File: src/rtl/boot_pkg.sv
// Shared definitions for the instruction-memory boot loader:
// FSM state encoding and image format constants.
package boot_pkg;

  typedef enum logic [2:0] {
    ST_IDLE   = 3'd0,
    ST_LEN_HI = 3'd1,
    ST_LEN_LO = 3'd2,
    ST_DATA   = 3'd3,
    ST_CHECK  = 3'd4,
    ST_DONE   = 3'd5,
    ST_ERROR  = 3'd6
  } state_t;

  // Length prefix is two bytes, big-endian; words arrive MSB first.
  localparam int LEN_BYTES      = 2;
  localparam int BYTES_PER_WORD = 4;

endpackage

File: src/rtl/word_assembler.sv
// Shifts incoming bytes MSB-first into a 32-bit word and raises a
// one-cycle word_valid in the cycle after the final byte is taken.
module word_assembler
  import boot_pkg::*;
(
  input  logic        clk,
  input  logic        reset,
  input  logic        clear,
  input  logic        shift_en,
  input  logic [7:0]  byte_in,
  output logic        last_byte,
  output logic        word_valid,
  output logic [31:0] word
);

  localparam int CNT_W = $clog2(BYTES_PER_WORD);

  logic [CNT_W-1:0] cnt_reg;
  logic [31:0]      word_reg;
  logic             valid_reg;

  // The byte currently offered completes a word when the counter is at its top.
  assign last_byte  = (cnt_reg == CNT_W'(BYTES_PER_WORD - 1));
  assign word_valid = valid_reg;
  assign word       = word_reg;

  // Byte counter, shift register and the registered word-complete pulse.
  // A byte shifted in during the pulse cycle only changes word_reg at the
  // end of that cycle, so the completed word is still presented intact.
  always_ff @(posedge clk) begin
    if (reset || clear) begin
      cnt_reg   <= '0;
      word_reg  <= '0;
      valid_reg <= 1'b0;
    end else begin
      valid_reg <= shift_en && last_byte;
      if (shift_en) begin
        word_reg <= {word_reg[23:0], byte_in};
        cnt_reg  <= cnt_reg + 1'b1;
      end
    end
  end

endmodule

File: src/rtl/imem_boot_loader.sv
// Byte-stream boot loader: parses a length-prefixed, XOR-checksummed image,
// writes big-endian words to instruction memory from address 0 and holds
// the CPU in reset until an image has been accepted.
module imem_boot_loader
  import boot_pkg::*;
#(
  parameter int ADDR_WIDTH = 8,
  parameter int MAX_WORDS  = 256
) (
  input  logic                  clk,
  input  logic                  reset,
  input  logic                  start,
  input  logic [7:0]            rx_data,
  input  logic                  rx_valid,
  output logic                  rx_ready,
  output logic                  imem_we,
  output logic [ADDR_WIDTH-1:0] imem_addr,
  output logic [31:0]           imem_wdata,
  output logic                  cpu_reset,
  output logic                  busy,
  output logic                  done,
  output logic                  error,
  output logic [ADDR_WIDTH:0]   words_loaded
);

  localparam int LEN_W = LEN_BYTES * 8;
  localparam logic [LEN_W-1:0] MAX_N = LEN_W'(MAX_WORDS);

  state_t                state_reg, state_next;
  logic [7:0]            acc_reg;
  logic [7:0]            len_hi_reg;
  logic [ADDR_WIDTH:0]   len_reg;
  logic [ADDR_WIDTH:0]   word_cnt_reg;
  logic [ADDR_WIDTH-1:0] addr_reg;
  logic [ADDR_WIDTH:0]   loaded_reg;

  logic              launch;
  logic              data_take;
  logic              word_end;
  logic              last_byte;
  logic              word_valid;
  logic [31:0]       word;
  logic [LEN_W-1:0]  n_full;

  assign launch    = start && (state_reg inside {ST_IDLE, ST_DONE, ST_ERROR});
  assign data_take = rx_valid && (state_reg == ST_DATA);
  assign word_end  = data_take && last_byte;
  assign n_full    = {len_hi_reg, rx_data};

  word_assembler u_asm (
    .clk        (clk),
    .reset      (reset),
    .clear      (launch),
    .shift_en   (data_take),
    .byte_in    (rx_data),
    .last_byte  (last_byte),
    .word_valid (word_valid),
    .word       (word)
  );

  assign imem_we      = word_valid;
  assign imem_wdata   = word;
  assign imem_addr    = addr_reg;
  assign words_loaded = loaded_reg;

  // Next-state and state-decoded outputs; the byte interface is open only
  // while an image is being parsed.
  always_comb begin
    state_next = state_reg;
    rx_ready   = 1'b0;
    busy       = 1'b0;
    done       = 1'b0;
    error      = 1'b0;
    cpu_reset  = 1'b1;
    case (state_reg)
      ST_IDLE: ;
      ST_DONE: begin
        done      = 1'b1;
        cpu_reset = 1'b0;
      end
      ST_ERROR: error = 1'b1;
      ST_LEN_HI: begin
        rx_ready = 1'b1;
        busy     = 1'b1;
        if (rx_valid) state_next = ST_LEN_LO;
      end
      ST_LEN_LO: begin
        rx_ready = 1'b1;
        busy     = 1'b1;
        if (rx_valid) begin
          if (n_full > MAX_N)      state_next = ST_ERROR;
          else if (n_full == '0)   state_next = ST_CHECK;
          else                     state_next = ST_DATA;
        end
      end
      ST_DATA: begin
        rx_ready = 1'b1;
        busy     = 1'b1;
        if (word_end && (word_cnt_reg + 1'b1 == len_reg)) state_next = ST_CHECK;
      end
      ST_CHECK: begin
        rx_ready = 1'b1;
        busy     = 1'b1;
        if (rx_valid) state_next = (rx_data == acc_reg) ? ST_DONE : ST_ERROR;
      end
      default: state_next = ST_IDLE;
    endcase
    if (launch) state_next = ST_LEN_HI;
  end

  // State register plus checksum, length, word counting and address tracking.
  always_ff @(posedge clk) begin
    if (reset) begin
      state_reg    <= ST_IDLE;
      acc_reg      <= '0;
      len_hi_reg   <= '0;
      len_reg      <= '0;
      word_cnt_reg <= '0;
      addr_reg     <= '0;
      loaded_reg   <= '0;
    end else begin
      state_reg <= state_next;
      if (launch) begin
        acc_reg      <= '0;
        len_reg      <= '0;
        word_cnt_reg <= '0;
        addr_reg     <= '0;
        loaded_reg   <= '0;
      end else begin
        // The checksum byte itself is never folded into the accumulator.
        if (rx_valid && (state_reg inside {ST_LEN_HI, ST_LEN_LO, ST_DATA}))
          acc_reg <= acc_reg ^ rx_data;
        if (rx_valid && state_reg == ST_LEN_HI)
          len_hi_reg <= rx_data;
        // Oversized lengths divert to ERROR, so truncation here is harmless.
        if (rx_valid && state_reg == ST_LEN_LO)
          len_reg <= n_full[ADDR_WIDTH:0];
        if (word_end)
          word_cnt_reg <= word_cnt_reg + 1'b1;
        // Address and count advance in the cycle after the write strobe.
        if (word_valid) begin
          addr_reg   <= addr_reg + 1'b1;
          loaded_reg <= loaded_reg + 1'b1;
        end
      end
    end
  end

endmodule

File: config.mk
export PLATFORM = asap7
export DESIGN_NAME = imem_boot_loader
export DESIGN_NICKNAME = d
export VERILOG_FILES = /design/src/rtl/boot_pkg.sv /design/src/rtl/word_assembler.sv /design/src/rtl/imem_boot_loader.sv
export SDC_FILE = /design/constraint.sdc
export NUM_CORES = 1
export LEC_CHECK = 0
export ABC_AREA = 1
export BUFFER_PORTS_ARGS = -buffer_cell BUFx2_ASAP7_75t_R
export CAP_MARGIN = 20
export CORE_ASPECT_RATIO = 0.5
export CORE_UTILIZATION = 58
export CORNER = BC
export DETAILED_ROUTE_END_ITERATION = 8
export PLACE_DENSITY_LB_ADDON = 0.12
export SYNTH_ARGS = -nofsm -noshare
export SYNTH_HDL_FRONTEND = slang
export SYNTH_SLANG_ARGS = --single-unit
File: constraint.sdc
# times in ps, capacitances in fF
create_clock -name clk -period 300 [get_ports clk]
set_input_delay 60 -clock clk [delete_from_list [all_inputs] [get_ports clk]]
set_output_delay 60 -clock clk [all_outputs]
set_load 5 [all_outputs]
File: asap7_excerpts/config.mk
# From asap7/config.mk (excerpt)
# A value set with ?= is a default, which the design's own settings replace.
export DONT_USE_CELLS          = *x1p*_ASAP7* *xp*_ASAP7*
export DONT_USE_CELLS          += SDF* ICG*
export PLACE_DENSITY ?= 0.60
export MIN_ROUTING_LAYER       ?= M2
export MIN_CLK_ROUTING_LAYER   ?= M4
export MAX_ROUTING_LAYER       ?= M7
File: asap7_excerpts/tech.lef
# From asap7/lef/asap7_tech_1x_201209.lef (excerpt)
LAYER M1
  TYPE ROUTING ;
  DIRECTION VERTICAL ;
  PITCH 0.036 ;
  WIDTH 0.018 ;
END M1
LAYER M2
  TYPE ROUTING ;
  DIRECTION HORIZONTAL ;
  WIDTH 0.018 ;
  PITCH 0.045 0.036 ;
END M2
LAYER M3
  TYPE ROUTING ;
  DIRECTION VERTICAL ;
  PITCH 0.036 ;
  WIDTH 0.018 ;
END M3
LAYER M4
  TYPE ROUTING ;
  DIRECTION HORIZONTAL ;
  PITCH 0.048 ;
  WIDTH 0.024 ;
END M4
LAYER M5
  TYPE ROUTING ;
  DIRECTION VERTICAL ;
  PITCH 0.048 ;
  WIDTH 0.024 ;
END M5
LAYER M6
  TYPE ROUTING ;
  DIRECTION HORIZONTAL ;
  PITCH 0.064 ;
  WIDTH 0.032 ;
END M6
LAYER M7
  TYPE ROUTING ;
  DIRECTION VERTICAL ;
  PITCH 0.064 ;
  WIDTH 0.032 ;
  TYPE ROUTING ;
  DIRECTION VERTICAL ;
END M7
# From asap7/lef/asap7sc7p5t_28_R_1x_220121a.lef (excerpt)
SITE asap7sc7p5t
  CLASS CORE ;
  SIZE 0.054 BY 0.270 ;
END asap7sc7p5t
File: asap7_excerpts/setRC.tcl
# From asap7/setRC.tcl (excerpt)
# Resistance in kohm and capacitance in fF, per um of wire. Final timing uses extracted values instead.
set_layer_rc -layer M2 -resistance 4.62311E-02 -capacitance 1.84542E-01
set_layer_rc -layer M3 -resistance 3.63251E-02 -capacitance 1.53955E-01
set_layer_rc -layer M4 -resistance 2.03083E-02 -capacitance 1.89434E-01
set_layer_rc -layer M5 -resistance 1.93005E-02 -capacitance 1.71593E-01
set_layer_rc -layer M6 -resistance 1.18619E-02 -capacitance 1.76146E-01
set_layer_rc -layer M7 -resistance 1.25311E-02 -capacitance 1.47030E-01
set_wire_rc -signal -resistance 3.23151E-02 -capacitance 1.73323E-01
set_wire_rc -clock -resistance 5.13971E-02 -capacitance 1.44549E-01
File: asap7_excerpts/cells.lib
/* Excerpt of the cell library that the flow read, with its values unchanged. Cells: for some kinds
   of gate, the type with the most instances after synthesis (run 1). It also covers part of the
   worst setup path after layout (run 1). Some of that path's arcs have their delay table, with only
   the index points near the path's slews and loads. The other tables are samples, cut to their
   first index points. All files have the units and conditions of the first. Other cells, attributes
   and tables are omitted. */
/* asap7/lib/NLDM/asap7sc7p5t_AO_RVT_FF_nldm_211120.lib.gz */
library (asap7sc7p5t_AO_RVT_FF_nldm_211120) {
  delay_model : table_lookup;
  capacitive_load_unit (1,ff);
  leakage_power_unit : "1pW";
  time_unit : "1ps";
  voltage_unit : "1V";
  nom_temperature : 0;
  nom_voltage : 0.77;
  operating_conditions (PVT_0P77V_0C) {
    process : 1;
    temperature : 0;
    voltage : 0.77;
  }
  cell (AO21x1_ASAP7_75t_R) {
    area : 0.08748;
    leakage_power () {
      value : 82.0151;
    }
    pin (Y) {
      direction : output;
      function : "(A1 * A2) + (B)";
    }
    pin (A1) {
      direction : input;
      capacitance : 0.620008;
    }
    pin (A2) {
      direction : input;
      capacitance : 0.634173;
    }
    pin (B) {
      direction : input;
      capacitance : 0.634463;
    }
  }
}
/* asap7/lib/NLDM/asap7sc7p5t_INVBUF_RVT_FF_nldm_220122.lib.gz */
library (asap7sc7p5t_INVBUF_RVT_FF_nldm_211120) {
  lu_table_template (delay_template_7x7_x1) {
    variable_1 : input_net_transition;
    variable_2 : total_output_net_capacitance;
  }
  cell (BUFx2_ASAP7_75t_R) {
    area : 0.0729;
    pin (Y) {
      direction : output;
      function : "A";
      timing () {
        related_pin : "A";
        timing_sense : positive_unate;
        timing_type : combinational;
        cell_rise (delay_template_7x7_x1) {
          index_1 ("10, 20, 40, 80");
          index_2 ("2.88, 5.76");
          values ( \
            "16.6819, 20.7855", \
            "19.4002, 23.4934", \
            "23.184, 27.2907", \
            "28.1015, 32.3042" \
          );
        }
      }
    }
    pin (A) {
      direction : input;
      capacitance : 0.577042;
    }
  }
  cell (INVx1_ASAP7_75t_R) {
    area : 0.04374;
    leakage_power () {
      value : 32.6162;
    }
    pin (Y) {
      direction : output;
      function : "!A";
    }
    pin (A) {
      direction : input;
      capacitance : 0.683716;
    }
  }
}
/* asap7/lib/NLDM/asap7sc7p5t_SIMPLE_RVT_FF_nldm_211120.lib.gz */
library (asap7sc7p5t_SIMPLE_RVT_FF_nldm_250407) {
  lu_table_template (delay_template_7x7) {
    variable_1 : input_net_transition;
    variable_2 : total_output_net_capacitance;
  }
  cell (AND3x1_ASAP7_75t_R) {
    area : 0.08748;
    pin (Y) {
      direction : output;
      function : "(A * B * C)";
      timing () {
        related_pin : "A";
        timing_sense : positive_unate;
        timing_type : combinational;
        cell_rise (delay_template_7x7) {
          index_1 ("20, 40");
          index_2 ("1.44, 2.88, 5.76");
          values ( \
            "22.4517, 26.9087, 34.9106", \
            "25.891, 30.4629, 38.6268" \
          );
        }
      }
    }
    pin (A) {
      direction : input;
      capacitance : 0.653322;
    }
    pin (B) {
      direction : input;
      capacitance : 0.612447;
    }
    pin (C) {
      direction : input;
      capacitance : 0.645417;
    }
  }
  cell (NOR2x1_ASAP7_75t_R) {
    area : 0.08748;
    cell_leakage_power : 45.8729;
    leakage_power () {
      value : 45.8729;
    }
    pin (Y) {
      direction : output;
      function : "(!A * !B)";
      timing () {
        related_pin : "A";
        timing_sense : negative_unate;
        timing_type : combinational;
        cell_fall (delay_template_7x7) {
          index_1 ("20, 40");
          index_2 ("1.44, 2.88, 5.76");
          values ( \
            "13.0528, 16.8839, 23.7075", \
            "16.8677, 21.8466, 29.9675" \
          );
        }
      }
    }
    pin (A) {
      direction : input;
      capacitance : 1.08944;
    }
    pin (B) {
      direction : input;
      capacitance : 1.10419;
    }
  }
}
/* asap7/lib/NLDM/asap7sc7p5t_SEQ_RVT_FF_nldm_220123.lib */
library (asap7sc7p5t_SEQ_RVT_FF_nldm_220123) {
  lu_table_template (delay_template_7x7) {
    variable_1 : input_net_transition;
    variable_2 : total_output_net_capacitance;
  }
  power_lut_template (passive_power_template_7x1) {
    variable_1 : input_transition_time;
  }
  cell (DFFHQNx1_ASAP7_75t_R) {
    area : 0.2916;
    leakage_power () {
      value : 150.698;
    }
    pin (QN) {
      direction : output;
      function : "IQN";
      timing () {
        related_pin : "CLK";
        timing_sense : non_unate;
        timing_type : rising_edge;
        cell_fall (delay_template_7x7) {
          index_1 ("20, 40, 80");
          index_2 ("5.76, 11.52, 23.04");
          values ( \
            "54.6668, 69.46, 96.7046", \
            "58.5865, 73.3693, 100.627", \
            "63.7651, 78.5317, 105.809" \
          );
        }
      }
    }
    pin (CLK) {
      direction : input;
      capacitance : 0.52201;
      internal_power () {
        when : "(!D * !QN)";
        fall_power (passive_power_template_7x1) {
          index_1 ("5, 10, 20");
          values ( \
            "0.729938, 0.724046, 0.718802" \
          );
        }
      }
    }
    pin (D) {
      direction : input;
      capacitance : 0.62135;
    }
    ff (IQN,IQNN) {
      clocked_on : "CLK";
      next_state : "!D";
    }
  }
}
==> Yosys cells after proc, flatten, opt, wreduce, memory -nomap -nowiden <==
Index checks and enable logic that the tools add are counted.
{ "totals": {"elab_cells": 68, "ff_bits": 89, "out_inout_bits": 55, "inputBits": 12} }
{ "op_classes": {"n_eq_ne": 18, "bitwise_logic": 3, "n_reduce_logical": 18, "add_sub_neg": 4, "n_mux": 13, "order_cmp": 1} }
{ "op_table": {"columns": ["cell", "n"], "rows": [
  ["9-bit by 1-bit adder with 9-bit output, second input constant", 2],
  ["3-bit 2-to-1 mux", 6],
  ["16-bit by 9-bit greater-than comparator with 1-bit output, second input constant", 1],
  ["16-bit logical NOT", 1],
  ["3-bit one-hot mux with 5 select lines", 1],
  ["3-bit by 2-bit inequality test with 1-bit output, second input constant", 4],
  ["5-bit AND reduction", 2],
  ["3-bit == test, second input constant", 3],
  ["9-bit == test", 1],
  ["8-bit by 1-bit adder with 8-bit output, second input constant", 1],
  ["8-bit == test", 1],
  ["2-bit inequality test, second input constant", 4],
  ["8-bit XOR", 1],
  ["1-bit logical AND", 7],
  ["3-bit by 2-bit == test with 1-bit output, second input constant", 2],
  ["3-bit nonzero test", 2],
  ["1-bit 2-to-1 mux", 5],
  ["4-bit OR reduction", 1],
  ["3-bit by 1-bit == test with 1-bit output, second input constant", 1],
  ["3-bit logical NOT", 1],
  ["3-bit OR reduction", 1],
  ["2-bit by 1-bit adder with 2-bit output, second input constant", 1],
  ["2-bit == test, second input constant", 1],
  ["2-bit 2-to-1 mux", 1],
  ["5 further kinds", 6]
]} }

==> Logic depth before layout (Yosys ltp) <==
Gate-level depths: netlist (run 1).
{ "logic_depth": {"depth_word": 7, "ltp_mapped": 14, "mapped_depth_nobuf": 13} }

==> By module <==
Synthesis (run 1) repeated with hierarchy kept, for this count alone.
{ "hier_totals": {"cells_unflattened": 531, "area_unflattened_um2": 67.870} }
{ "modules_own_cells": {"columns": ["mod", "cells_per_inst", "instances", "area_per_inst_um2", "seq_area_each_um2"], "rows": [
  ["imem_boot_loader", 378, 1, 45.315, 15.746],
  ["word_assembler", 153, 1, 22.555, 10.206]
]} }

==> Worst setup path after synthesis (run 1) <==
No wires, ideal clock.
{ "synth_timing": {"kind": "register to register", "start": "register state_reg[2]", "end": "register acc_reg[0]", "path_buffers": 2, "t_required_ps": 285.0, "t_arrival_ps": 207.7, "setup_time_ps": 15.0, "period_less_slack_ps": 222.7, "setup_slack_ps": 77.3, "stages_incl_launch_ff": 10, "cell_sequence": "DFFHQNx1 -> INVx2 -> AND3x2 -> OR2x2 -> AO21x2 -> AND2x4 -> NOR2x2 -> BUFx4f -> BUFx3 -> OA21x2"} }
{ "synth_between": {"elab_chain_len": 4, "word_cells_on_any_way": 11, "cone_classes": "eq/ne: 5; reduce/logical: 6"} }
{ "synth_lines": {"columns": ["element", "line_no", "text"], "rows": [
  ["start, declared", "imem_boot_loader.sv:29", "state_t state_reg, state_next;"],
  ["start signal, assigned", "imem_boot_loader.sv:122", "state_reg <= state_next;"],
  ["3-bit == test / 3-bit logical NOT (equally long branches)", "imem_boot_loader.sv:45", "assign launch = start && (state_reg inside {ST_IDLE, ST_DONE, ST_ERROR});"],
  ["3-bit nonzero test", "imem_boot_loader.sv:45", null],
  ["1-bit logical AND", "imem_boot_loader.sv:45", null],
  ["2-bit OR reduction (no line)", null, null],
  ["end signal, assigned", "imem_boot_loader.sv:132", "acc_reg <= acc_reg ^ rx_data;"],
  ["end, declared", "imem_boot_loader.sv:30", "logic [7:0] acc_reg;"]
]} }
Several ways; a longest one is shown, not always the timed one.
A chain may end at the register's enable or synchronous reset.

==> Worst setup path after layout (run 1) <==
{ "layout_timing": {"start": "register state_reg[2]", "end": "output rx_ready"} }
{ "layout_between": {"elab_chain_len": 3, "word_cells_on_any_way": 6, "cone_classes": "eq/ne: 4; mux: 1; reduce/logical: 1"} }
{ "layout_lines": {"columns": ["element", "line_no", "text"], "rows": [
  ["3-bit by 1-bit == test with 1-bit output, or another cell as far along", "imem_boot_loader.sv:75", "case (state_reg)"],
  ["4-bit OR reduction (no line) *", null, null],
  ["1-bit 2-to-1 mux *", "imem_boot_loader.sv:75", null],
  ["end, declared", "imem_boot_loader.sv:15", "output logic rx_ready,"]
]} }
Every way passes the cells marked *; elsewhere a longest branch is shown, timed or not.

==> Use of the excerpt's cells after synthesis (run 1) <==
{ "synth_cells_by_type": {"columns": ["cell", "n", "total_area_um2"], "rows": [
  ["INVx1", 98, 4.287],
  ["DFFHQNx1", 89, 25.952],
  ["NOR2x1", 65, 5.686],
  ["AO21x1", 57, 4.986],
  ["AND3x1", 35, 3.062],
  ["BUFx2", 17, 1.239],
  ["types not in the excerpt (26)", 199, 21.433],
  ["total", 560, 66.645]
]} }

==> Cell delays on the worst setup path of the routed design (run 1) <==
With extracted wires. A load is pins plus wire; the timer also models wire resistance, so a delay can differ from the table's value at that load.
{ "layout_path_start": {"kind": "register to output", "launch_clk_at_ps": 49.4} }
{ "layout_path_arcs": {"columns": ["cell", "arc", "edges", "input_wire_delay_ps", "input_slew_ps", "fanout", "load_fF", "cell_delay_ps"], "rows": [
  ["DFFHQNx1", "CLK->QN", "rise->fall", 0.0, 23.0, 7, 6.32, 56.4],
  ["INVx2", "A->Y", "fall->rise", 0.7, 42.2, 5, 4.66, 18.9],
  ["AND3x1", "A->Y", "rise->rise", 0.4, 25.1, 3, 2.79, 27.5],
  ["NOR2x1", "A->Y", "rise->fall", 0.2, 22.0, 2, 2.13, 15.3],
  ["OAI21x1", "B->Y", "fall->rise", 0.1, 17.7, 2, 1.32, 8.5],
  ["BUFx2", "A->Y", "rise->rise", 0.1, 21.8, 1, 5.12, 22.7]
]} }
{ "layout_path_end": {"t_arrival_ps": 200.6, "t_required_ps": 240.0, "setup_slack_ps": 39.4} }

==> impl_table.tex, run 1 <==
\begin{tabular}{lr}
\hline
Metric & Value \\
\hline
\multicolumn{2}{l}{\textbf{Run status}} \\
\quad Run status & complete, no violations \\
\multicolumn{2}{l}{\textbf{GRT}} \\
\quad Total routing usage reported by global routing & 8.49\% \\
\quad Wire length of the first global-routing pass & 1820 um \\
\quad Number of global-route vias before repair & 4149 \\
\quad Total congestion overflow & 0 \\
\quad Maximum number of pins on one net before global-route repair & 52 \\
\multicolumn{2}{l}{\textbf{Min path}} \\
\quad Min-delay src & reset \\
\quad Path category of the worst min-delay check & in2reg \\
\quad Worst hold path cell count & 2 \\
\quad Worst Hold End & state\_reg[0] \\
\multicolumn{2}{l}{\textbf{Floorplan}} \\
\quad Placeable core region & 110 um2 \\
\quad Die X & 17.2 um \\
\quad Die outline area & 164 um2 \\
\quad Std-Cell Rows & 27 \\
\quad Vertical die dimension & 9.58 um \\
\quad Number of top-level design ports & 67 \\
\quad Effective utilization at floorplan & 60.5\% \\
\multicolumn{2}{l}{\textbf{Routing}} \\
\quad Wire length per cell & 1.64 um \\
\quad Via count normalized by instance count & 6.50 \\
\quad Detailed-route DRC error count & 0 \\
\quad Detailed-route via count & 4386 \\
\quad Antenna-violating nets left & 0 \\
\quad Number of detailed-route iterations in the first pass & 4 \\
\quad Final wirelength & 1110 um \\
\quad Number of DRC violations after detailed-routing iteration 0 & 117 \\
\multicolumn{2}{l}{\textbf{Logic synthesis}} \\
\quad Net count after synthesis & 572 \\
\quad Cell Area, Synth & 66.6 um2 \\
\quad Count of warnings emitted by yosys & 1 \\
\quad Post-synthesis area per instance & 0.119 um2 \\
\quad Sequential fraction of the synthesis area & 38.9\% \\
\quad Distinct cell type count after synthesis & 32 \\
\quad Number of register bits inferred by synthesis & 89 \\
\quad Post-Syn Instances & 560 \\
\quad Share of flip-flops with an asynchronous set or reset after synthesis & 0\% \\
\quad Most common flop cell mapped by yosys & DFFHQNx1\_ASAP7\_75t\_R \\
\multicolumn{2}{l}{\textbf{Critical path}} \\
\quad Startpoint-to-endpoint class of the critical path & reg2out \\
\quad Worst-path fanout max & 7 \\
\quad Depth of the worst register-to-register path & 8 \\
\quad Required time at the endpoint of the critical path & 240 ps \\
\quad Capturing point of the worst reg2reg path & acc\_reg[0] \\
\quad Data arrival time of the critical path & 201 ps \\
\quad Crit. End Element & output port \\
\quad Crit Reg-Reg Startpoint & state\_reg[2] \\
\quad Register-to-register path setup slack & 47 ps \\
\quad Category of the worst setup path launch point & flop \\
\multicolumn{2}{l}{\textbf{Job}} \\
\quad Reported max-cap violation count & 0 \\
\multicolumn{2}{l}{\textbf{Layout}} \\
\quad Area used by multi-input combinational logic & 34.1 um2 \\
\quad Register area & 26.0 um2 \\
\quad Layout cell share with drive strength beyond 1 & 30.6\% \\
\quad Antenna Cells & 0 \\
\quad Layout overhead on the synthesized area & 11.4\% \\
\quad Number of filler instances in the final layout & 608 \\
\quad Number of flip-flops under the largest register name & 32 \\
\quad Final Cell Area & 74.2 um2 \\
\quad Number of nets in the layout & 628 \\
\multicolumn{2}{l}{\textbf{STA}} \\
\quad Sum of negative setup slack & 0 ps \\
\quad Final critical delay including setup and external delays & 261 ps \\
\quad Tightest slew margin relative to the limit & 63.5\% \\
\quad Transition time at the pin with the least slew margin & 117 ps \\
\quad Count of endpoints failing hold in the final timing report & 0 \\
\quad Final setup vio count & 0 \\
\quad Worst Clk Skew & 4.18 ps \\
\quad Post-route fraction of the period consumed by the critical path & 86.9\% \\
\quad RSZ-0062 raised after global routing & no \\
\quad Post-Route Hold Slack & 19.2 ps \\
\quad Maximum clock frequency & 3.84 GHz \\
\quad Number of pins exceeding their max-slew limit in the final report & 0 \\
\multicolumn{2}{l}{\textbf{CTS}} \\
\quad CTS resizes & 0 \\
\quad CTS Buffer Depth & 2 \\
\quad Clock latency reported for the late side of the worst-skew pair & 50 ps \\
\quad Setup Buffers After CTS & 0 \\
\quad H-tree lvl count & 3 \\
\quad CTS root buf & BUFx4\_ASAP7\_75t\_R \\
\quad Number of buffers added to fix hold violations after cts & 0 \\
\quad CTS clk-pin slew, worst paths & 23 ps \\
\quad Number of buffers created by CTS & 9 \\
\quad CTS tree & built \\
\quad Clock Sinks & 89 \\
\multicolumn{2}{l}{\textbf{Place}} \\
\quad HPWL Detailed & 808 um \\
\quad Input/output buffers & 66 \\
\quad Routability cong. & 0.551 \\
\quad Cell area reported after detailed placement & 71.6 um2 \\
\multicolumn{2}{l}{\textbf{Power}} \\
\quad Worst voltage drop across the vdd grid & 5.43 mV \\
\quad Total power of the final layout & 1.23 mW \\
\quad Leakage dissipation & 49.1 nW \\
\quad Total power density per cell area & 16500 nW/um2 \\
\hline
\end{tabular}
cell usage in the layout (no fill, tap or decap), types with 2 or more instances in the layout:
cell	netlist	final
AND3x2_ASAP7_75t_R	2	2
NAND2x2_ASAP7_75t_R	2	3
NOR2x1_ASAP7_75t_R	65	65
INVx2_ASAP7_75t_R	4	4
NAND2x1_ASAP7_75t_R	38	37
AO22x1_ASAP7_75t_R	4	4
INVx3_ASAP7_75t_R	1	2
AOI21x1_ASAP7_75t_R	9	9
INVx1_ASAP7_75t_R	98	98
AO32x1_ASAP7_75t_R	4	4
DFFHQNx1_ASAP7_75t_R	89	89
OA21x2_ASAP7_75t_R	7	7
BUFx2_ASAP7_75t_R	17	66
AO21x1_ASAP7_75t_R	57	57
OA211x2_ASAP7_75t_R	8	8
OAI21x1_ASAP7_75t_R	15	15
NAND3x1_ASAP7_75t_R	8	8
OR4x1_ASAP7_75t_R	5	5
NOR3x1_ASAP7_75t_R	4	4
NOR2x2_ASAP7_75t_R	5	5
CKINVDCx6p67_ASAP7_75t_R	0	2
XNOR2x2_ASAP7_75t_R	8	8
BUFx4_ASAP7_75t_R	0	9
XOR2x2_ASAP7_75t_R	6	6
AND3x1_ASAP7_75t_R	35	35
AND2x2_ASAP7_75t_R	56	56
BUFx6f_ASAP7_75t_R	1	3
report_power, final:
part           leakage (nW)  switching [mW]  internal [mW]
clock network          1.88           0.185          0.156
logic                  32.6           0.219          0.147
registers              14.7          0.0296          0.489
total                  49.1           0.434          0.793
worst max path at each step:
stage	startpoint	endpoint	slack, ps
2_1_floorplan	state_reg[2]	acc_reg[0]	77
3_3_place_gp	state_reg[2]	u_asm.cnt_reg[0]	57
3_5_place_dp	state_reg[2]	u_asm.cnt_reg[0]	56
4_1_cts	state_reg[2]	rx_ready	40
5_1_grt	state_reg[2]	rx_ready	32
6_report	state_reg[2]	rx_ready	39
Yosys cell counts (6+ instances only):
cell type / n / area [um2]
AND2x2_ASAP7_75t_R: 56 / 4.90
AND3x1_ASAP7_75t_R: 35 / 3.06
AO21x1_ASAP7_75t_R: 57 / 4.99
AOI21x1_ASAP7_75t_R: 9 / 1.05
BUFx2_ASAP7_75t_R: 17 / 1.24
BUFx3_ASAP7_75t_R: 6 / 0.525
DFFHQNx1_ASAP7_75t_R: 89 / 26.0
INVx1_ASAP7_75t_R: 98 / 4.29
NAND2x1_ASAP7_75t_R: 38 / 3.32
NAND3x1_ASAP7_75t_R: 8 / 1.28
NOR2x1_ASAP7_75t_R: 65 / 5.69
OA211x2_ASAP7_75t_R: 8 / 0.933
OA21x2_ASAP7_75t_R: 7 / 0.714
OAI21x1_ASAP7_75t_R: 15 / 1.75
XNOR2x2_ASAP7_75t_R: 8 / 1.28
XOR2x2_ASAP7_75t_R: 6 / 0.962
metal layers:
metal / up-vias / share of wire [%] / wire length [um] / track usage (%)
M1: 1853 / - / - / -
M5: 0 / 2.9 / 32 / 2.41
M2: 2278 / 45 / 501 / 20.2
M7: - / 0 / 0 / 0
M3: 211 / 43 / 471 / 15.4
M6: 0 / 0 / 0 / 0
M4: 44 / 9.0 / 99 / 3.45
logic make-up (layout without fill, tap and decap cells):
group	Yosys count	in the layout	share of synthesized area [%]
and+or+nand+nor	223	223	31.7
buffers and inverters	128	189	9.93
AOI/OAI and AO/OA	106	106	16.0
DFF	89	89	38.9
xor gates and xnor gates	14	14	3.37
worst max-delay path, cell delays in order, from the launching register on:
cell and delay [ps]:
DFFHQNx1_ASAP7_75t_R 56, INVx2_ASAP7_75t_R 19, AND3x1_ASAP7_75t_R 27, NOR2x1_ASAP7_75t_R 15
OAI21x1_ASAP7_75t_R 8, BUFx2_ASAP7_75t_R 23
through the flow:
stage	utilization [%]	cells	worst slack (ps)
3_5_place_dp	64.9	659	55.6
6_report	67.3	675	39.4
2_1_floorplan	-	560	77.3
3_3_place_gp	64.9	659	56.5
4_1_cts	67.3	675	39.5
5_1_grt	67.3	675	31.6
final cells by class:
class	count	share of cell area (%)
Clock inverter	5	1.39
Multi-Input combinational cell	343	46.0
Inverter	103	6.19
Sequential cell	89	35.0
Timing Repair Buffer	70	7.19
Clock buffer	11	2.14
Tap cell	54	2.12
No activity file was read; power rests on OpenSTA's default activity.
==> run 2, diff against run 1 <==
--- a/config.mk
+++ b/config.mk
@@ -12,6 +12,7 @@
 export CORE_UTILIZATION = 58
 export CORNER = BC
 export DETAILED_ROUTE_END_ITERATION = 8
+export GPL_TIMING_DRIVEN = 0
 export PLACE_DENSITY_LB_ADDON = 0.12
 export SYNTH_ARGS = -nofsm -noshare
 export SYNTH_HDL_FRONTEND = slang
==> run 2 against run 1 <==
  * Wire length rose by 3.3%
  * Cell area rose by 1.6%
  * Sequential power fell by 0.8%
  * Cell count rose by 3.1%
  * First-iteration DRC count fell by 41%
  * Combinational power rose by 7.9%
  * Hold slack got worse by 0.20 ps
  * Power barely moved
  * Setup slack got worse by 10 ps
  * Register-to-register slack improved by 22 ps
==> impl_table.tex, run 2 (same netlist as run 1, synthesis figures left out) <==
\begin{tabular}{lr}
\hline
Metric & Value \\
\hline
\multicolumn{2}{l}{\textbf{Layout}} \\
\quad Antenna Cells & 0 \\
\quad Number of nets in the layout & 649 \\
\quad Core Util, Final & 68.4\% \\
\quad Most common library cell in the layout ignoring fill and taps & INVx1\_ASAP7\_75t\_R \\
\quad Number of filler instances in the final layout & 637 \\
\quad Area used by multi-input combinational logic & 34.1 um2 \\
\quad Final cell count without fillers & 696 \\
\quad Register area & 26.0 um2 \\
\quad Top library cells by usage in the layout, fill and taps aside & 98 x INVx1\_ASAP7\_75t\_R, 89 x DFFHQNx1\_ASAP7\_75t\_R, 83 x BUFx2\_ASAP7\_75t\_R, 65 x NOR2x1\_ASAP7\_75t\_R, 57 x AO21x1\_ASAP7\_75t\_R \\
\quad Layout cell share with drive strength beyond 1 & 32.7\% \\
\quad Layout overhead on the synthesized area & 13.2\% \\
\quad Number of flip-flops under the largest register name & 32 \\
\multicolumn{2}{l}{\textbf{Routing}} \\
\quad Number of DRC violations after detailed-routing iteration 0 & 69 \\
\quad Via count normalized by instance count & 6.53 \\
\quad Detailed-route DRC error count & 0 \\
\quad Wire length per cell & 1.64 um \\
\quad Wl on M2 & 521 um \\
\quad Antenna-violating nets left & 0 \\
\quad Final wirelength & 1140 um \\
\quad Detailed-route via count & 4543 \\
\quad M4 WL post-DR & 102 um \\
\quad Number of detailed-route iterations in the first pass & 4 \\
\quad M3 layer wire length in the routed design & 485 um \\
\multicolumn{2}{l}{\textbf{Critical path}} \\
\quad Worst-path fanout max & 7 \\
\quad Data arrival time of the critical path & 211 ps \\
\quad Category of the worst setup path launch point & flop \\
\quad Crit Reg-Reg Startpoint & word\_cnt\_reg[1] \\
\quad Register-to-register path setup slack & 69 ps \\
\quad Capturing point of the worst reg2reg path & state\_reg[1] \\
\quad Crit. End Element & output port \\
\quad Required time at the endpoint of the critical path & 240 ps \\
\quad Startpoint-to-endpoint class of the critical path & reg2out \\
\quad Depth of the worst register-to-register path & 13 \\
\multicolumn{2}{l}{\textbf{Place}} \\
\quad Routability cong. & 0.544 \\
\quad Input/output buffers & 66 \\
\quad Total instance count after detailed placement & 680 \\
\quad HPWL Detailed & 860 um \\
\multicolumn{2}{l}{\textbf{STA}} \\
\quad Post-Route Hold Slack & 19.0 ps \\
\quad Post-route fraction of the period consumed by the critical path & 90.3\% \\
\quad RSZ-0062 raised after global routing & no \\
\quad Tightest slew margin relative to the limit & 82.7\% \\
\quad Final critical delay including setup and external delays & 271 ps \\
\quad Number of pins exceeding their max-slew limit in the final report & 0 \\
\quad Worst Clk Skew & 4.52 ps \\
\quad Count of endpoints failing hold in the final timing report & 0 \\
\quad Transition time at the pin with the least slew margin & 55.2 ps \\
\quad Final setup vio count & 0 \\
\quad Maximum clock frequency & 3.69 GHz \\
\quad Sum of negative setup slack & 0 ps \\
\multicolumn{2}{l}{\textbf{Floorplan}} \\
\quad Vertical die dimension & 9.58 um \\
\quad Die outline area & 164 um2 \\
\quad Std-Cell Rows & 27 \\
\quad Effective utilization at floorplan & 60.5\% \\
\quad Placeable core region & 110 um2 \\
\quad Number of top-level design ports & 67 \\
\quad Die X & 17.2 um \\
\multicolumn{2}{l}{\textbf{Power}} \\
\quad Net switching power & 0.434 mW \\
\quad Switching portion of total power & 35.4\% \\
\quad Total power of the final layout & 1.23 mW \\
\quad Worst voltage drop across the vdd grid & 6.20 mV \\
\quad Proportion of power drawn by combinational gates & 32.2\% \\
\quad Total power density per cell area & 16300 nW/um2 \\
\quad Sequential group share of total power & 42.0\% \\
\quad Power share of the clock group & 25.8\% \\
\quad Leakage dissipation & 50.2 nW \\
\quad Internal power of the cells & 0.792 mW \\
\multicolumn{2}{l}{\textbf{CTS}} \\
\quad Setup Buffers After CTS & 0 \\
\quad CTS Buffer Depth & 2 \\
\quad Number of buffers created by CTS & 9 \\
\quad H-tree lvl count & 3 \\
\quad Number of buffers added to fix hold violations after cts & 0 \\
\quad Clock latency reported for the late side of the worst-skew pair & 51 ps \\
\quad CTS tree & built \\
\quad CTS root buf & BUFx4\_ASAP7\_75t\_R \\
\quad CTS resizes & 0 \\
\quad Clock Sinks & 89 \\
\quad CTS clk-pin slew, worst paths & 22 ps \\
\multicolumn{2}{l}{\textbf{GRT}} \\
\quad Total routing usage reported by global routing & 8.77\% \\
\quad Total congestion overflow & 0 \\
\quad Wire length of the first global-routing pass & 1880 um \\
\quad Number of global-route vias before repair & 4225 \\
\quad Maximum number of pins on one net before global-route repair & 17 \\
\multicolumn{2}{l}{\textbf{Min path}} \\
\quad Worst hold path cell count & 2 \\
\quad Worst Hold End & state\_reg[0] \\
\quad Min-delay src & reset \\
\quad Path category of the worst min-delay check & in2reg \\
\multicolumn{2}{l}{\textbf{Job}} \\
\quad Reported max-cap violation count & 0 \\
\multicolumn{2}{l}{\textbf{Run status}} \\
\quad Run status & complete, no violations \\
\hline
\end{tabular}
[run 2: changes by cell type in the layout (fill, tap and decap cells not counted), sizes merged]
cell / delta
BUF: +21
[run 2: metal layers]
| metal | share of wire, % | up-vias | track usage, % |
|---|---|---|---|
| M4 | 8.9 | 36 | 3.52 |
| M2 | 46 | 2393 | 21.3 |
| M1 | - | 1895 | - |
| M6 | 0 | 0 | 0 |
| M5 | 2.8 | 0 | 2.25 |
| M7 | 0 | - | 0 |
| M3 | 43 | 219 | 15.7 |
[run 2: how the worst max path moves through the flow]
stage,depth (start not counted),to,startpoint,slack [ps]
finish,6,rx_ready,state_reg[2],29
global route,6,rx_ready,state_reg[2],20
CTS,6,rx_ready,state_reg[2],29
detailed placement,13,state_reg[1],word_cnt_reg[1],67
global placement,9,acc_reg[0],state_reg[2],70
floorplan,9,acc_reg[0],state_reg[2],77
[run 2: power by group through the flow]
stage               Combinational [mW]  Clock, mW  Sequential [mW]
global placement                 0.392          0            0.534
CTS                              0.396      0.318            0.515
global route                     0.415      0.328            0.517
finish                           0.395      0.316            0.515
detailed placement               0.395          0            0.533
floorplan                        0.346          0            0.531
[run 2: area by class of cell]
type,count,area share [%]
buffer,25,2.69
clock buffer,11,1.95
clock inverter,5,1.22
inverter,103,6.09
multi-input combinational,343,45.2
sequential,89,34.4
tap,54,2.09
timing repair buffer,66,6.38
[run 2: critical path, cell delays in order, from the launching register on]
cell and delay, ps:
DFFHQNx1_ASAP7_75t_R 57, INVx2_ASAP7_75t_R 19, AND3x1_ASAP7_75t_R 27, NOR2x1_ASAP7_75t_R 15
OAI21x1_ASAP7_75t_R 9, BUFx2_ASAP7_75t_R 15, BUFx2_ASAP7_75t_R 18
[run 2: per-stage QoR]
step	cell area, um2	worst slack (ps)
2_1_floorplan	66.6	77.3
3_3_place_gp	73.0	69.6
3_5_place_dp	73.0	67.1
4_1_cts	75.4	29.4
5_1_grt	75.4	20.3
6_report	75.4	29.0
==> run 3, diff against run 2 <==
--- a/config.mk
+++ b/config.mk
@@ -5,7 +5,6 @@
 export SDC_FILE = /design/constraint.sdc
 export NUM_CORES = 1
 export LEC_CHECK = 0
-export ABC_AREA = 1
 export BUFFER_PORTS_ARGS = -buffer_cell BUFx2_ASAP7_75t_R
 export CAP_MARGIN = 20
 export CORE_ASPECT_RATIO = 0.5
==> run 3 against run 2 <==
  * Via count shrank 9.9%
  * Clock power is 16% lower
  * Sequential power decreased by 2%
  * Clock skew shrank 1.0 ps
  * Largest power group unchanged
  * First-iteration DRC count rose by 51%
  * Maximum frequency up 5.8%
  * Highest routed layer unchanged
  * Cell count decreased by 14%
  * Sequential share of layout area is 3.1 points higher
  * Non-clock buffer count grew 3
==> impl_table.tex, run 3 <==
\begin{tabular}{lr}
\hline
Metric & Value \\
\hline
\multicolumn{2}{l}{\textbf{Floorplan}} \\
\quad Placeable core region & 101 um2 \\
\quad Std-Cell Rows & 26 \\
\quad Vertical die dimension & 9.25 um \\
\quad Number of top-level design ports & 67 \\
\quad Die outline area & 153 um2 \\
\quad Effective utilization at floorplan & 60.2\% \\
\quad Die X & 16.5 um \\
\multicolumn{2}{l}{\textbf{Routing}} \\
\quad Detailed-route DRC error count & 0 \\
\quad M3 layer wire length in the routed design & 466 um \\
\quad Number of detailed-route iterations in the first pass & 4 \\
\quad Wl on M2 & 449 um \\
\quad Via count normalized by instance count & 6.85 \\
\quad Wire length per cell & 1.76 um \\
\quad Final wirelength & 1050 um \\
\quad Number of DRC violations after detailed-routing iteration 0 & 104 \\
\quad Antenna-violating nets left & 0 \\
\quad M4 WL post-DR & 102 um \\
\quad Detailed-route via count & 4095 \\
\multicolumn{2}{l}{\textbf{Critical path}} \\
\quad Endpoint of the most critical setup path & rx\_ready \\
\quad Category of the worst setup path launch point & flop \\
\quad Register-to-register path setup slack & 55 ps \\
\quad Crit Reg-Reg Startpoint & word\_cnt\_reg[1] \\
\quad Origin of the worst setup path & state\_reg[0] \\
\quad Depth of the worst register-to-register path & 7 \\
\quad Crit. End Element & output port \\
\quad Worst-path fanout max & 10 \\
\quad Capturing point of the worst reg2reg path & state\_reg[1] \\
\quad Startpoint-to-endpoint class of the critical path & reg2out \\
\quad Required time at the endpoint of the critical path & 240 ps \\
\quad Data arrival time of the critical path & 196 ps \\
\multicolumn{2}{l}{\textbf{Logic synthesis}} \\
\quad Distinct cell type count after synthesis & 30 \\
\quad Number of register bits inferred by synthesis & 89 \\
\quad Top cell types by occurrence after synthesis & 89 x DFFHQNx1\_ASAP7\_75t\_R, 64 x INVx1\_ASAP7\_75t\_R, 62 x NAND2x1\_ASAP7\_75t\_R \\
\quad Count of warnings emitted by yosys & 1 \\
\quad Most common flop cell mapped by yosys & DFFHQNx1\_ASAP7\_75t\_R \\
\quad Biggest area consumer among synthesized cells & DFFHQNx1\_ASAP7\_75t\_R \\
\quad Post-Syn Instances & 464 \\
\quad Most repeated cell in the gate-level netlist after synthesis & DFFHQNx1\_ASAP7\_75t\_R \\
\quad Post-synthesis area per instance & 0.131 um2 \\
\quad Net count after synthesis & 476 \\
\quad Synth area leaders & DFFHQNx1\_ASAP7\_75t\_R 43\%, OA211x2\_ASAP7\_75t\_R 10\%, NAND2x1\_ASAP7\_75t\_R 8.9\%, XOR2x2\_ASAP7\_75t\_R 4.7\%, AND3x1\_ASAP7\_75t\_R 4.6\% \\
\quad Cell Area, Synth & 60.9 um2 \\
\quad Yosys top cell area share & 42.6\% \\
\quad Share of flip-flops with an asynchronous set or reset after synthesis & 0\% \\
\quad Sequential fraction of the synthesis area & 42.6\% \\
\multicolumn{2}{l}{\textbf{Place}} \\
\quad Cell area reported after detailed placement & 67.3 um2 \\
\quad HPWL Detailed & 792 um \\
\quad Total instance count after detailed placement & 582 \\
\quad Routability cong. & 0.549 \\
\quad Input/output buffers & 66 \\
\quad Worst setup slack before clock tree synthesis & 30.6 ps \\
\multicolumn{2}{l}{\textbf{STA}} \\
\quad Worst Clk Skew & 3.47 ps \\
\quad Final critical delay including setup and external delays & 256 ps \\
\quad Count of endpoints failing hold in the final timing report & 0 \\
\quad Tightest slew margin relative to the limit & 83.6\% \\
\quad Final setup vio count & 0 \\
\quad RSZ-0062 raised after global routing & no \\
\quad Maximum clock frequency & 3.90 GHz \\
\quad Number of pins exceeding their max-slew limit in the final report & 0 \\
\quad Worst Slack Setup Final & 43.8 ps \\
\quad Sum of negative setup slack & 0 ps \\
\quad Post-route fraction of the period consumed by the critical path & 85.4\% \\
\quad Transition time at the pin with the least slew margin & 52.4 ps \\
\multicolumn{2}{l}{\textbf{Layout}} \\
\quad Layout cell share with drive strength beyond 1 & 44.0\% \\
\quad Layout overhead on the synthesized area & 13.7\% \\
\quad Top library cells by usage in the layout, fill and taps aside & 93 x BUFx2\_ASAP7\_75t\_R, 89 x DFFHQNx1\_ASAP7\_75t\_R, 64 x INVx1\_ASAP7\_75t\_R, 62 x NAND2x1\_ASAP7\_75t\_R, 54 x OA211x2\_ASAP7\_75t\_R \\
\quad Final cell count without fillers & 598 \\
\quad Final Cell Area & 69.3 um2 \\
\quad Antenna Cells & 0 \\
\quad Number of nets in the layout & 553 \\
\quad Number of flip-flops under the largest register name & 32 \\
\quad Most common library cell in the layout ignoring fill and taps & BUFx2\_ASAP7\_75t\_R \\
\multicolumn{2}{l}{\textbf{Power}} \\
\quad Leakage dissipation & 47.9 nW \\
\quad Worst voltage drop across the vdd grid & 3.74 mV \\
\quad Total power density per cell area & 15100 nW/um2 \\
\quad Total power of the final layout & 1.04 mW \\
\multicolumn{2}{l}{\textbf{CTS}} \\
\quad Clock latency reported for the late side of the worst-skew pair & 49 ps \\
\quad Number of buffers created by CTS & 9 \\
\quad Clock Sinks & 89 \\
\quad Setup Buffers After CTS & 0 \\
\quad CTS tree & built \\
\quad Number of buffers added to fix hold violations after cts & 0 \\
\quad CTS resizes & 0 \\
\quad H-tree lvl count & 3 \\
\quad CTS root buf & BUFx4\_ASAP7\_75t\_R \\
\quad CTS clk-pin slew, worst paths & 22 ps \\
\quad CTS Buffer Depth & 2 \\
\multicolumn{2}{l}{\textbf{GRT}} \\
\quad Total congestion overflow & 0 \\
\quad Maximum number of pins on one net before global-route repair & 17 \\
\quad Total routing usage reported by global routing & 8.68\% \\
\quad Wire length of the first global-routing pass & 1710 um \\
\quad Number of global-route vias before repair & 3724 \\
\multicolumn{2}{l}{\textbf{Min path}} \\
\quad Path category of the worst min-delay check & in2reg \\
\multicolumn{2}{l}{\textbf{Job}} \\
\quad Reported max-cap violation count & 0 \\
\multicolumn{2}{l}{\textbf{Run status}} \\
\quad Run status & complete, no violations \\
\hline
\end{tabular}
run 3: worst min-delay path by stage:
stage                                start                to  slack [ps]  depth (start not counted)
after global routing            rx_data[3]     len_hi_reg[3]          36                          2
after detailed placement  u_asm.cnt_reg[1]  u_asm.cnt_reg[1]          46                          2
final                           rx_data[3]     len_hi_reg[3]          38                          2
after CTS                       rx_data[0]     len_hi_reg[0]          37                          2
after global placement    u_asm.cnt_reg[1]  u_asm.cnt_reg[1]          45                          2
after floorplan           u_asm.cnt_reg[1]  u_asm.cnt_reg[1]          44                          2
run 3: worst max-delay path, stage by stage, from the launching register on:
cell                  delay, ps
DFFHQNx1_ASAP7_75t_R         44
BUFx2_ASAP7_75t_R            28
NAND2x1_ASAP7_75t_R          15
XNOR2x2_ASAP7_75t_R          27
BUFx2_ASAP7_75t_R            13
BUFx2_ASAP7_75t_R            18
run 3: where the power goes:
group | switching, mW | internal, mW | leakage [nW]
logic | 0.148 | 0.125 | 32.0
clock network | 0.173 | 0.0930 | 1.21
registers | 0.0186 | 0.484 | 14.7
total | 0.340 | 0.703 | 47.9
run 3: cells by family after synthesis:
| family | synth area share [%] |
|---|---|
| buf+inv | 8.18 |
| compound gates | 17.3 |
| flops | 42.6 |
| simple gates | 23.5 |
| xor+xnor | 8.45 |
run 3: cell type report:
cell class	instances	area, um2
plain buffers	28	2.19
clock buffers	10	0.991
clock inverters	6	1.02
fillers	532	31.9
inverters	64	2.80
multi-input cells	283	30.0
flip-flops and latches	89	26.0
well taps	52	1.52
repair buffers	66	4.81
run 3: per-stage QoR:
step	hold WS, ps	utilization (%)
6_report	38.1	68.4
3_5_place_dp	46.1	66.5
3_3_place_gp	44.8	66.5
5_1_grt	35.9	68.4
4_1_cts	36.8	68.4
2_1_floorplan	44.1	-
run 3: layer usage:
layer	vias up	part of all wire [%]	GRT usage [%]
M7	-	0	0
M4	46	9.7	3.63
M5	0	3.2	2.51
M2	2144	43	21.0
M3	215	44	15.5
M1	1690	-	-
M6	0	0	0
